==> config.mk <==
export PLATFORM = asap7
export DESIGN_NAME = pop_counter
export DESIGN_NICKNAME = d
export VERILOG_FILES = /design/src/rtl/tl_pkg.sv /design/src/rtl/sat_counter.sv /design/src/rtl/pop_counter.sv
export SDC_FILE = /design/constraint.sdc
export NUM_CORES = 1
export LEC_CHECK = 0
export BUFFER_PORTS_ARGS = -buffer_cell BUFx2_ASAP7_75t_R
export CAP_MARGIN = 20
export CORE_AREA = 2 2 9.7 9.9
export CORNER = WC
export DETAILED_ROUTE_END_ITERATION = 7
export DIE_AREA = 0 0 11.7 11.9
export GPL_ROUTABILITY_DRIVEN = 0
export PLACE_DENSITY = 0.83
export SLEW_MARGIN = 20
export SYNTH_ARGS = -nofsm -noshare
export SYNTH_HDL_FRONTEND = slang
export SYNTH_SLANG_ARGS = --single-unit
==> constraint.sdc <==
# times in ps, capacitances in fF
create_clock -name clk -period 650 [get_ports clk]
set_input_delay 130 -clock clk [delete_from_list [all_inputs] [get_ports clk]]
set_output_delay 130 -clock clk [all_outputs]
set_load 1 [all_outputs]
==> src/rtl/tl_pkg.sv <==
// Shared constants and FSM encoding for the transaction-layer pop statistics stage.
package tl_pkg;

  localparam int unsigned DEF_NUM_FIFOS = 4;
  localparam int unsigned DEF_CNT_W     = 5;
  localparam int unsigned DEF_IDX_W     = 3;

  localparam logic [DEF_IDX_W-1:0] IDX_TOTAL = 3'd4;

  typedef enum logic [1:0] {
    ST_WAIT  = 2'd0,
    ST_READY = 2'd1,
    ST_RESP  = 2'd2
  } state_e;

endpackage

==> src/rtl/sat_counter.sv <==
// Enable/clear up-counter that holds at all-ones and flags saturation until cleared.
module sat_counter #(
  parameter int unsigned CNT_W = 5
) (
  input  logic             clk,
  input  logic             reset,
  input  logic             clr,
  input  logic             en,
  output logic [CNT_W-1:0] cnt,
  output logic             sat
);

  logic [CNT_W-1:0] cnt_q, cnt_d;
  logic             sat_q, sat_d;

  always_comb begin
    cnt_d = cnt_q;
    sat_d = sat_q;
    if (clr) begin
      cnt_d = '0;
      sat_d = 1'b0;
    end else begin
      if (en && (cnt_q != '1)) begin
        cnt_d = cnt_q + CNT_W'(1);
      end
      if (cnt_d == '1) begin
        sat_d = 1'b1;
      end
    end
  end

  always_ff @(posedge clk) begin
    if (reset) begin
      cnt_q <= '0;
      sat_q <= 1'b0;
    end else begin
      cnt_q <= cnt_d;
      sat_q <= sat_d;
    end
  end

  assign cnt = cnt_q;
  assign sat = sat_q;

endmodule

==> src/rtl/pop_counter.sv <==
// Per-FIFO pop statistics with an idle-gated req/idx read port (one-cycle registered response).
module pop_counter
  import tl_pkg::*;
#(
  parameter int unsigned NUM_FIFOS = DEF_NUM_FIFOS,
  parameter int unsigned CNT_W     = DEF_CNT_W,
  parameter int unsigned IDX_W     = DEF_IDX_W
) (
  input  logic                 clk,
  input  logic                 reset,
  input  logic                 init,
  input  logic                 idle,
  input  logic [NUM_FIFOS-1:0] pop,
  input  logic [NUM_FIFOS-1:0] empty,
  input  logic                 req,
  input  logic [IDX_W-1:0]     idx,
  output logic [CNT_W-1:0]     data_out,
  output logic                 valid,
  output logic                 err,
  output logic [NUM_FIFOS-1:0] sat
);

  localparam int unsigned      SUM_W     = CNT_W + $clog2(NUM_FIFOS + 1);
  localparam logic [IDX_W-1:0] IDX_TOT_P = IDX_W'(NUM_FIFOS);

  logic [CNT_W-1:0] cnt [NUM_FIFOS];

  for (genvar g = 0; g < NUM_FIFOS; g++) begin : g_cnt
    sat_counter #(.CNT_W(CNT_W)) u_cnt (
      .clk   (clk),
      .reset (reset),
      .clr   (init),
      .en    (pop[g] & ~empty[g]),
      .cnt   (cnt[g]),
      .sat   (sat[g])
    );
  end

  logic [SUM_W-1:0] sum;
  logic [CNT_W-1:0] total;
  logic [CNT_W-1:0] sel;

  always_comb begin
    sum = '0;
    for (int unsigned i = 0; i < NUM_FIFOS; i++) begin
      sum = sum + SUM_W'(cnt[i]);
    end
    total = (sum > SUM_W'({CNT_W{1'b1}})) ? '1 : sum[CNT_W-1:0];
    sel = total;
    for (int unsigned i = 0; i < NUM_FIFOS; i++) begin
      if (idx == IDX_W'(i)) begin
        sel = cnt[i];
      end
    end
  end

  state_e           state_q, state_d;
  logic [CNT_W-1:0] data_q, data_d;
  logic             valid_q, valid_d;
  logic             err_q, err_d;
  logic             open;

  assign open = idle & ~init;

  // Response is registered at the req edge, so data_out carries the pre-increment count.
  always_comb begin
    state_d = state_q;
    data_d  = data_q;
    valid_d = 1'b0;
    err_d   = 1'b0;
    case (state_q)
      ST_WAIT: begin
        if (open) state_d = ST_READY;
      end
      ST_READY: begin
        if (!open) begin
          state_d = ST_WAIT;
        end else if (req) begin
          state_d = ST_RESP;
          if (idx <= IDX_TOT_P) begin
            valid_d = 1'b1;
            data_d  = sel;
          end else begin
            err_d  = 1'b1;
            data_d = '0;
          end
        end
      end
      ST_RESP: begin
        state_d = open ? ST_READY : ST_WAIT;
      end
      default: state_d = ST_WAIT;
    endcase
  end

  always_ff @(posedge clk) begin
    if (reset) begin
      state_q <= ST_WAIT;
      data_q  <= '0;
      valid_q <= 1'b0;
      err_q   <= 1'b0;
    end else begin
      state_q <= state_d;
      data_q  <= data_d;
      valid_q <= valid_d;
      err_q   <= err_d;
    end
  end

  assign data_out = data_q;
  assign valid    = valid_q;
  assign err      = err_q;

endmodule

==> out/results.ini, run 1 <==
[worst_hold_path]
min_from=idle
hold_class=primary input to flip-flop
whs_path_depth=2
whs_endpoint=state_q[0]$_SDFFE_PP0P_

[finish]
fin_nets=329
area_growth_pct=19.20
design_area_sq_um=35.84
drive_gt1_frac=0.3882
fillers=304
diodes=0

[place]
dpl.hpwl_um=485.4
placed_area_sq_um=34.44
port_buffers=26

[global_routing]
grt_overflow=0
grt_max_degree=18
grt_pass1_wl_um=940
grt.total_usage=0.05171
first_global_vias=2114

[power_and_ir_drop]
power.density_mw_per_mm2=2492
irDropWorstVdd_uv=828.4
p_leak_nw=496.3

[clocking]
cts-root-buf=BUFx2
numCtsBuffers=5
ctsHtreeMaxLevel=2
clkTransAtPathRegs_ps=51
clkSinkCount=33
cts_tree=done
cts_buffer_depth=2
clk_latency_ps=78

[drt]
vias=2206
drt_iter0_markers=66
wl_m2_um=210
wl_per_cell_um=1.592
top_layer_used=M5
drc=0
first_pass_iters=4
wl_m4_um=59
final_antenna_net_count=0
routed_wl_um=573
via_per_inst=6.128
dr_wl_m3_um=276

[sta]
hold_viol=0
max_freq_mhz=1537
tightest_slew_ps=174.9
fin_crit_ps=650.6
finalSetupViolations=2
hold-worst-slack_ps=73.80
rsz0062_at_grt=true
slew_headroom=0.4533
worst_slack_ps=-0.6231
skew_ps=7.322
period_share=1.001
slew_violations=0

[worst_setup_path]
rr_worst_depth=12
crit_arrival_ps=727
r2r_slack_ps=-0.6
path_class=flip-flop to flip-flop
crit_path_start=g_cnt[0].u_cnt.cnt[1]$_SDFF_PP0_
required_ps=727
reg2reg_from=g_cnt[0].u_cnt.cnt[1]$_SDFF_PP0_
crit_path_start_kind=flip-flop
path_max_fanout=5
cp-end-kind=flip-flop
rr_endpoint=data_out[3]$_SDFFE_PP0P_

[status]
status=finished with violations
violations=setup timing

[logic_synthesis]
syn_inst=251
synth_area_per_cell_sq_um=0.1198
ys_async_sr_fraction=0
yosysSeqAreaShare=0.3201
synth_fp_nets=277
ys_ff_latch=33
synth_area_sq_um=30.06
synth-warning-count=1
synth_ff_type=DFFHQNx1
ys_types=32

[floorplanning]
die_height_um=11.90
num_rows=28
io_pins=27
coreArea_sq_um=57.56
start_util=0.5223
dieArea_sq_um=139.2
dieWidth_um=11.70

[job]
cap_violations=0

==> worst max-delay path by stage <==
stage	cells after the start	end	slack, ps
detailed placement	12	data_out[2]$_SDFFE_PP0P_	-22
finish	12	data_out[3]$_SDFFE_PP0P_	-0.6
global placement	12	data_out[2]$_SDFFE_PP0P_	-21
CTS	12	data_out[4]$_SDFFE_PP0P_	5
floorplan	11	data_out[0]$_SDFFE_PP0P_	-39
global route	12	data_out[3]$_SDFFE_PP0P_	-19
==> per-layer routing <==
| layer | global-route usage | up-vias |
|---|---|---|
| M7 | 0 | - |
| M3 | 0.1060 | 123 |
| M1 | - | 890 |
| M4 | 0.02097 | 17 |
| M6 | 0 | 0 |
| M5 | 0.01771 | 0 |
| M2 | 0.1063 | 1176 |
==> flip-flops by register name, indices dropped and copies added, names as in the netlist <==
| name | cells |
|---|---|
| state_q | 2 |
| data_out | 5 |
| err | 1 |
| g_cnt.u_cnt.cnt | 20 |
| valid | 1 |
| g_cnt.u_cnt.sat | 4 |
==> metrics by stage <==
| step | cells | setup TNS (ps) | util | setup slack (ps) | power [mW] |
|---|---|---|---|---|---|
| after floorplan | 251 | -196.4 | - | -39.41 | 0.05721 |
| after global placement | 345 | -98.51 | 0.5983 | -20.99 | 0.05937 |
| after detailed placement | 345 | -107.0 | 0.5983 | -22.09 | 0.05956 |
| after CTS | 357 | 0 | 0.6180 | 5.173 | 0.08944 |
| after global routing | 360 | -94.08 | 0.6226 | -19.36 | 0.09178 |
| final | 360 | -0.9270 | 0.6226 | -0.6231 | 0.08932 |
==> area by class of cell <==
class	count	area (sq um)	share of cell area
clock buffer	8	0.8019	0.02238
inverter	54	2.449	0.06835
multi-input combinational	151	17.04	0.4756
sequential	33	9.623	0.2685
tap	56	1.633	0.04557
timing repair buffer	58	4.287	0.1196
==> cells in the mapped netlist (all sizes together) (4+ instances only) <==
library cell  number  share of area
INV               54          0.081
DFFHQN            33           0.32
AO21              26          0.078
OR3               14          0.041
BUF               13          0.033
AND2              12          0.035
FA                10          0.068
NOR2               9          0.026
AND3               8          0.023
NAND2              8          0.025
OA21               8          0.027
OAI21              8          0.031
XNOR2              7          0.038
OA211              6          0.023
OR4                6          0.020
OAI22              5          0.024
XOR2               5          0.027
AOI211             4          0.023
AOI21              4          0.016
OR2                4          0.012
==> worst max-delay path, cell delays in order (launching register included) <==
cell,delay [ps]
DFFHQNx1,97
INVx2,25
FAx1,63
BUFx3,37
FAx1,98
AND2x2,51
FAx1,44
MAJx2,54
AO21x1,28
AOI22x1,18
AO21x2,50
OR3x1,47
AO21x2,37
==> power breakdown <==
group,internal [mW],switching [mW]
clock network,0.0155,0.0162
logic,0.00441,0.00508
registers,0.0474,0.000275
==> cells in the final DEF, fill, tap and decap left out, types with 7 or more instances in the layout <==
master    synthesis  layout
AO21x1           21      20
DFFHQNx1         33      33
NOR2x1            9       9
AND3x1            8       8
OA21x2            8       8
FAx1             10      10
BUFx2            12      59
AND2x2           12      12
OR3x1            14      14
OAI21x1           8       8
NAND2x1           7       7
INVx1            52      50
==> what timing repair did <==
| item | in CTS | in global routing |
|---|---|---|
| endpoints found under the setup margin | 5 | 5 |
| endpoints found under the hold margin | 0 | 0 |
| resized for setup | 0 | 3 |
| pin swaps | 3 | 5 |
| setup buffers | 4 | 3 |
| gates cloned | 0 | 0 |
| hold buffers | 0 | 0 |
==> cells by family (layout without fill, tap and decap cells) <==
family,count (synthesis),in the layout,synth area share
adder cells (fa/ha/maj),11,11,0.07226
XOR/XNOR,12,12,0.06499
flip-flops,33,33,0.3201
AO/OA/AOI/OAI,62,62,0.2274
AND/OR/NAND/NOR,66,66,0.2017
buffers and inverters,67,120,0.1135
No activity file was read; power rests on OpenSTA's default activity.
==> run 2: changes to the inputs <==
ABC_AREA = 1   (was default)
CORE_AREA = 2 2 10 10.2   (was 2 2 9.7 9.9)
DIE_AREA = 0 0 12 12.2   (was 0 0 11.7 11.9)
PLACE_DENSITY = 0.84   (was 0.83)
==> run 2 against run 1 <==
  * The run now ends clean
  * Maximum frequency grew 1.7%
  * Clock-buffer cell count unchanged
  * Highest routed layer unchanged
  * Cell area grew 11%
  * Synthesized cell count increased by 16%
  * Setup slack gained 11 ps
  * Largest power group unchanged
==> out/results.ini, run 2 <==
[logic_synthesis]
synth_commonest_cells=61 x INVx1, 33 x DFFHQNx1, 24 x NAND2x1  ; was 52 x INVx1, 33 x DFFHQNx1, 21 x AO21x1
synth_ff_type=DFFHQNx1  ; unchanged
yosysTopAreaCell=DFFHQNx1  ; unchanged
synth-warning-count=1  ; unchanged
synth_most_common_cell=INVx1  ; unchanged
synth_area_per_cell_sq_um=0.1152  ; was 0.1198 sq um
ys_types=36  ; was 32
yosysSeqAreaShare=0.2871  ; was 0.3201
ys_ff_latch=33  ; unchanged
synth_fp_nets=317  ; was 277
synth_area_sq_um=33.52  ; was 30.06 sq um
syn_inst=291  ; was 251
yosys.area.top_type_share=0.2871  ; was 0.3201
ys_async_sr_fraction=0  ; unchanged
synth_area_leaders=DFFHQNx1 29%, INVx1 8.0%, OAI21x1 7.0%  ; was DFFHQNx1 32%, INVx1 7.6%, FAx1 6.8%

[worst_setup_path]
crit_path_start=g_cnt[2].u_cnt.cnt[1]$_SDFF_PP0_  ; was g_cnt[0].u_cnt.cnt[1]$_SDFF_PP0_
rr_endpoint=data_out[2]$_SDFFE_PP0P_  ; was data_out[3]$_SDFFE_PP0P_
crit_path_start_kind=flip-flop  ; unchanged
rr_worst_depth=16  ; was 12
crit_arrival_ps=697  ; was 727 ps
critPathCapture=data_out[2]$_SDFFE_PP0P_  ; was data_out[3]$_SDFFE_PP0P_
r2r_slack_ps=10  ; was -0.6 ps
path_max_fanout=5  ; unchanged
cp-end-kind=flip-flop  ; unchanged
reg2reg_from=g_cnt[2].u_cnt.cnt[1]$_SDFF_PP0_  ; was g_cnt[0].u_cnt.cnt[1]$_SDFF_PP0_
path_class=flip-flop to flip-flop  ; unchanged
required_ps=707  ; was 727 ps

[power_and_ir_drop]
p_leak_nw=552.6  ; was 496.3 nW
power.density_mw_per_mm2=2606  ; was 2492 mW/mm^2
power_mw=0.1036  ; was 0.08932 mW
irDropWorstVdd_uv=1042  ; was 828.4 uV

[drt]
vias=2384  ; was 2206
first_pass_iters=3  ; was 4
routed_wl_um=628  ; was 573 um
wl_per_cell_um=1.566  ; was 1.592 um
via_per_inst=5.945  ; was 6.128
final_antenna_net_count=0  ; unchanged
drt_iter0_markers=41  ; was 66
drc=0  ; unchanged

[sta]
slew_violations=0  ; unchanged
hold-worst-slack_ps=70.14  ; was 73.80 ps
max_freq_mhz=1563  ; was 1537 MHz
finalSetupViolations=0  ; was 2
skew_ps=8.628  ; was 7.322 ps
slew_headroom=0.4356  ; was 0.4533
fin_crit_ps=639.8  ; was 650.6 ps
period_share=0.9843  ; was 1.001
rsz0062_at_grt=true  ; unchanged
hold_viol=0  ; unchanged
tightest_slew_ps=180.6  ; was 174.9 ps

[job]
cap_violations=0  ; unchanged

[clocking]
clk_latency_ps=78  ; about the same
clkSinkCount=33  ; unchanged
ctsHtreeMaxLevel=2  ; unchanged
clkTransAtPathRegs_ps=54  ; was 51 ps
numCtsBuffers=5  ; unchanged
cts_tree=done  ; unchanged
cts-root-buf=BUFx2  ; unchanged
cts_buffer_depth=2  ; unchanged

[finish]
final_common_cell=INVx1  ; was BUFx2
multi_input_area_sq_um=19.83  ; was 17.04 sq um
largest_reg_flops=20  ; unchanged
fin_nets=368  ; was 329
most-common-layout-cells=59 x INVx1, 53 x BUFx2, 33 x DFFHQNx1, 24 x NAND2x1, 20 x OAI21x1  ; was 59 x BUFx2, 50 x INVx1, 33 x DFFHQNx1, 20 x AO21x1, 14 x OR3x1
drive_gt1_frac=0.3644  ; was 0.3882
fillers=314  ; was 304
diodes=0  ; unchanged
area_growth_pct=18.62  ; was 19.20%
stdcell_count=401  ; was 360
seq_area_sq_um=9.623  ; unchanged
post-route-util=0.6397  ; was 0.6226

[floorplanning]
dieWidth_um=12  ; was 11.70 um
io_pins=27  ; unchanged
coreArea_sq_um=62.15  ; was 57.56 sq um
start_util=0.5393  ; was 0.5223
die_height_um=12.20  ; was 11.90 um
dieArea_sq_um=146.4  ; was 139.2 sq um
num_rows=29  ; was 28

[global_routing]
grt_pass1_wl_um=1035  ; was 940 um
grt.total_usage=0.05290  ; was 0.05171
grt_overflow=0  ; unchanged
grt_max_degree=16  ; was 18
first_global_vias=2314  ; was 2114

[place]
port_buffers=26  ; unchanged
dpl.hpwl_um=525.5  ; was 485.4 um
place_inst=388  ; was 345

[status]
status=finished clean  ; was finished with violations

[worst_hold_path]
hold_class=primary input to flip-flop  ; unchanged

[run 2: cell count changes after synthesis, moves of 4 or more]
cell | before | now
AOI21x1 | 4 | 15
INVx2 | 1 | 6
NAND2x1 | 7 | 24
NOR2x1 | 9 | 18
AO21x2 | 5 | 0
OR4x1 | 6 | 2
OR3x1 | 14 | 3
OA21x2 | 8 | 12
OAI21x1 | 8 | 20
INVx1 | 52 | 61
AO21x1 | 21 | 15
[run 2: logic make-up after synthesis]
| group | Yosys count | synth area share |
|---|---|---|
| buffers and inverters | 81 | 0.1214 |
| and+or+nand+nor | 84 | 0.2410 |
| DFF | 33 | 0.2871 |
| AOI/OAI and AO/OA | 72 | 0.2379 |
| xor gates and xnor gates | 10 | 0.04785 |
| adders and majority gates | 11 | 0.06481 |
[run 2: worst min-delay path by stage]
stage / start / endpoint / slack (ps) / cells after the start
final: idle / state_q[0]$_SDFFE_PP0P_ / 70 / 2
after global routing: idle / state_q[0]$_SDFFE_PP0P_ / 65 / 2
after CTS: idle / state_q[0]$_SDFFE_PP0P_ / 69 / 2
after detailed placement: g_cnt[1].u_cnt.sat$_SDFFE_PP0P_ / g_cnt[1].u_cnt.sat$_SDFFE_PP0P_ / 78 / 1
after global placement: g_cnt[1].u_cnt.sat$_SDFFE_PP0P_ / g_cnt[1].u_cnt.sat$_SDFFE_PP0P_ / 77 / 1
after floorplan: g_cnt[1].u_cnt.sat$_SDFFE_PP0P_ / g_cnt[1].u_cnt.sat$_SDFFE_PP0P_ / 75 / 1
[run 2: power breakdown]
part	total, mW	internal, mW	leakage [nW]	switching [mW]
logic	0.0110	0.00449	446	0.00606
registers	0.0477	0.0474	83.3	0.000267
clock network	0.0449	0.0283	23.1	0.0166
total	0.104	0.0801	553	0.0230
[run 2: cell type report]
cell class                      count  area share
Multi-Input combinational cell    177      0.4987
Inverter                           70     0.08287
Sequential cell                    33      0.2420
Tap cell                           58     0.04254
Clock buffer                        8     0.03044
Timing Repair Buffer               55      0.1034
[run 2: stage by stage]
stage	cell area [sq um]	setup WS (ps)	TNS, ps
2_1_floorplan	33.55	-13.10	-62.77
3_3_place_gp	38.08	-13.16	-56.88
3_5_place_dp	38.08	-27.01	-130.7
4_1_cts	39.64	6.781	0
5_1_grt	39.76	-21.38	-92.44
6_report	39.76	10.23	0
[run 2: timing repair]
item / CTS / global route
hold buffers: 0 / 0
setup buffers: 4 / 2
endpoints found under the hold margin: 0 / 0
pin swaps: 3 / 12
gates resized for setup: 0 / 2
endpoints found under the setup margin: 5 / 5
[run 2: layer usage]
layer,global-route usage,vias up,share of wire,wire (um)
M2,0.1032,1258,0.36,226
M7,0,-,0,0
M6,0,0,0,0
M1,-,984,-,-
M5,0.02217,0,0.049,31
M3,0.1165,120,0.52,324
M4,0.01328,22,0.072,45
[run 2: worst max-delay path: stages (launching register included)]
cell and delay [ps]:
DFFHQNx1 101, INVx3 23, FAx1 64, BUFx3 38, FAx1 53, BUFx3 41, AND2x4 31, FAx1 38
INVx1 31, AOI211x1 31, OAI21x1 25, NAND2x1 22, NAND2x2 35, OAI21x1 23, AOI21x1 24, OAI21x1 19
AOI21x1 18
==> run 3: changes to the inputs <==
--- a/config.mk
+++ b/config.mk
@@ -15,4 +15,5 @@
 export GPL_ROUTABILITY_DRIVEN = 0
 export PLACE_DENSITY = 0.84
+export SKIP_LAST_GASP = 1
 export SLEW_MARGIN = 20
 export SYNTH_ARGS = -nofsm -noshare
==> constraint.sdc (replaced) <==
# times in ps, capacitances in fF
create_clock -name clk -period 650 [get_ports clk]
set_input_delay 65 -clock clk [delete_from_list [all_inputs] [get_ports clk]]
set_output_delay 65 -clock clk [all_outputs]
set_load 1 [all_outputs]
==> run 3 against run 2 <==
  * The flow now finishes with violations (setup timing)
  * Critical path depth fell by 1
  * Power fell by 19%
  * Global-route usage barely moved
  * Clock-buffer cell count fell by 2
  * Via count fell by 0.84%
  * Clock power fell by 43%
  * Die area did not move
  * Cell count fell by 0.50%
  * Setup slack got worse by 15 ps
  * Largest cell class unchanged
==> out/results.ini, run 3 (same netlist as run 2, synthesis figures left out) <==
[status]
violations=setup timing
status=finished with violations  ; was finished clean

[global_routing]
grt_max_degree=17  ; was 16
grt_overflow=0  ; unchanged
first_global_vias=2292  ; was 2314
grt_pass1_wl_um=1025  ; was 1035 um
grt.total_usage=0.05272  ; was 0.05290

[clocking]
ctsHtreeMaxLevel=2  ; unchanged
cts_buffer_depth=2  ; unchanged
cts-root-buf=BUFx2  ; unchanged
clkSinkCount=33  ; unchanged
clkTransAtPathRegs_ps=45  ; was 54 ps
numCtsBuffers=5  ; unchanged
clk_latency_ps=75  ; was 78 ps
hold_buffers=0  ; unchanged
post_cts_resized=0  ; unchanged
cts_tree=done  ; unchanged

[drt]
drc=0  ; unchanged
wl_per_cell_um=1.519  ; was 1.566 um
vias=2364  ; was 2384
drt_iter0_markers=36  ; was 41
routed_wl_um=606  ; was 628 um
first_pass_iters=3  ; unchanged
final_antenna_net_count=0  ; unchanged
via_per_inst=5.925  ; was 5.945

[finish]
most-common-layout-cells=59 x INVx1, 58 x BUFx2, 33 x DFFHQNx1, 24 x NAND2x1, 20 x OAI21x1  ; was 59 x INVx1, 53 x BUFx2, 33 x DFFHQNx1, 24 x NAND2x1, 20 x OAI21x1
area_growth_pct=16.44  ; was 18.62%
final_common_cell=INVx1  ; unchanged
fin_nets=368  ; unchanged
drive_gt1_frac=0.3607  ; was 0.3644
diodes=0  ; unchanged
largest_reg_flops=20  ; unchanged

[floorplanning]
start_util=0.5393  ; unchanged
dieWidth_um=12  ; unchanged
io_pins=27  ; unchanged
coreArea_sq_um=62.15  ; unchanged
die_height_um=12.20  ; unchanged
dieArea_sq_um=146.4  ; unchanged
num_rows=29  ; unchanged

[worst_setup_path]
required_ps=722  ; was 707 ps
path_class=flip-flop to flip-flop  ; unchanged
path_delay_family=adder cells  ; unchanged
crit_slowest_cell=FAx1  ; was DFFHQNx1
crit_arrival_ps=727  ; was 697 ps
cp-end-kind=flip-flop  ; unchanged
crit_chain=INVx3, FAx1, BUFx3, FAx1, AND2x4, FAx1, INVx1, AOI211x1, OAI21x1, NAND2x1, NAND2x2, OAI21x1, AOI21x1, OAI21x1, AOI21x1  ; was INVx3, FAx1, BUFx3, FAx1, BUFx3, AND2x4, FAx1, INVx1, AOI211x1, OAI21x1, NAND2x1, NAND2x2, OAI21x1, AOI21x1, OAI21x1, AOI21x1
crit_path_start_kind=flip-flop  ; unchanged
path_max_fanout=5  ; unchanged
path_buf_inv=3  ; was 4
slowest_delay_ps=110  ; was 101 ps

[place]
port_buffers=26  ; unchanged
dpl.hpwl_um=527  ; was 525.5 um
place_ws_ps=-24.12  ; was -27.01 ps

[sta]
setup_tns_ps=-23.15  ; was 0 ps
rsz0062_at_grt=true  ; unchanged
hold-worst-slack_ps=12.30  ; was 70.14 ps
finalSetupViolations=5  ; was 0
slew_headroom=0.4198  ; was 0.4356
fin_crit_ps=655.0  ; was 639.8 ps
period_share=1.008  ; was 0.9843
hold_viol=0  ; unchanged
tightest_slew_ps=185.7  ; was 180.6 ps
slew_violations=0  ; unchanged
skew_ps=7.570  ; was 8.628 ps
max_freq_mhz=1527  ; was 1563 MHz
worst_slack_ps=-5.015  ; was 10.23 ps

[power_and_ir_drop]
power.density_mw_per_mm2=2150  ; was 2606 mW/mm^2
irDropWorstVdd_uv=810.5  ; was 1042 uV
p_leak_nw=533.7  ; was 552.6 nW

[job]
cap_violations=0  ; unchanged

[worst_hold_path]
hold_class=primary input to flip-flop  ; unchanged

-- run 3: cell count changes in the layout (fill, tap and decap cells not counted), sizes merged --
| cell | before | now |
|---|---|---|
| BUF | 63 | 61 |
-- run 3: per-stage QoR --
step | std cells | power [mW] | cell area (sq um) | utilization
floorplan | 291 | 0.05813 | 33.55 | -
global placement | 388 | 0.06043 | 38.08 | 0.6127
detailed placement | 388 | 0.06054 | 38.08 | 0.6127
CTS | 398 | 0.08439 | 38.96 | 0.6268
global route | 399 | 0.08659 | 39.03 | 0.6280
finish | 399 | 0.08392 | 39.03 | 0.6280
-- run 3: path summary, 6_finish.rpt --
check / from / end / slack (ps) / depth (start not counted)
hold reg to reg: g_cnt[1].u_cnt.sat$_SDFFE_PP0P_ / g_cnt[1].u_cnt.sat$_SDFFE_PP0P_ / 77 / 1
setup reg to reg: g_cnt[2].u_cnt.cnt[1]$_SDFF_PP0_ / data_out[4]$_SDFFE_PP0P_ / -5 / 15
setup / recovery: g_cnt[2].u_cnt.cnt[1]$_SDFF_PP0_ / data_out[4]$_SDFFE_PP0P_ / -5 / 15
hold / removal: idle / state_q[0]$_SDFFE_PP0P_ / 12 / 2
-- run 3: layout make-up --
cell class | count | area [sq um]
Fill cell | 325 | 23.12
Multi-Input combinational cell | 177 | 19.83
Sequential cell | 33 | 9.623
Timing Repair Buffer | 55 | 4.039
Inverter | 70 | 3.281
Tap cell | 58 | 1.691
Clock buffer | 6 | 0.5686
-- run 3: power breakdown --
| part | switching (mW) | total (mW) | internal [mW] |
|---|---|---|---|
| Clock | 0.0142 | 0.0254 | 0.0112 |
| Combinational | 0.00598 | 0.0108 | 0.00439 |
| Sequential | 0.000261 | 0.0477 | 0.0474 |
| Total | 0.0204 | 0.0839 | 0.0630 |
-- run 3: metal layers --
metal  up-vias  GRT usage  routed length (um)
M5           0    0.02161                  32
M4          27    0.01354                  50
M3         131     0.1136                 309
M6           0          0                   0
M7           -          0                   0
M2        1224     0.1058                 213
M1         982          -                   -
-- run 3: what timing repair did --
action                                  in CTS  in global routing
pin swaps                                    3                  1
endpoints found under the setup margin       5                  5
setup buffers                                4                  1
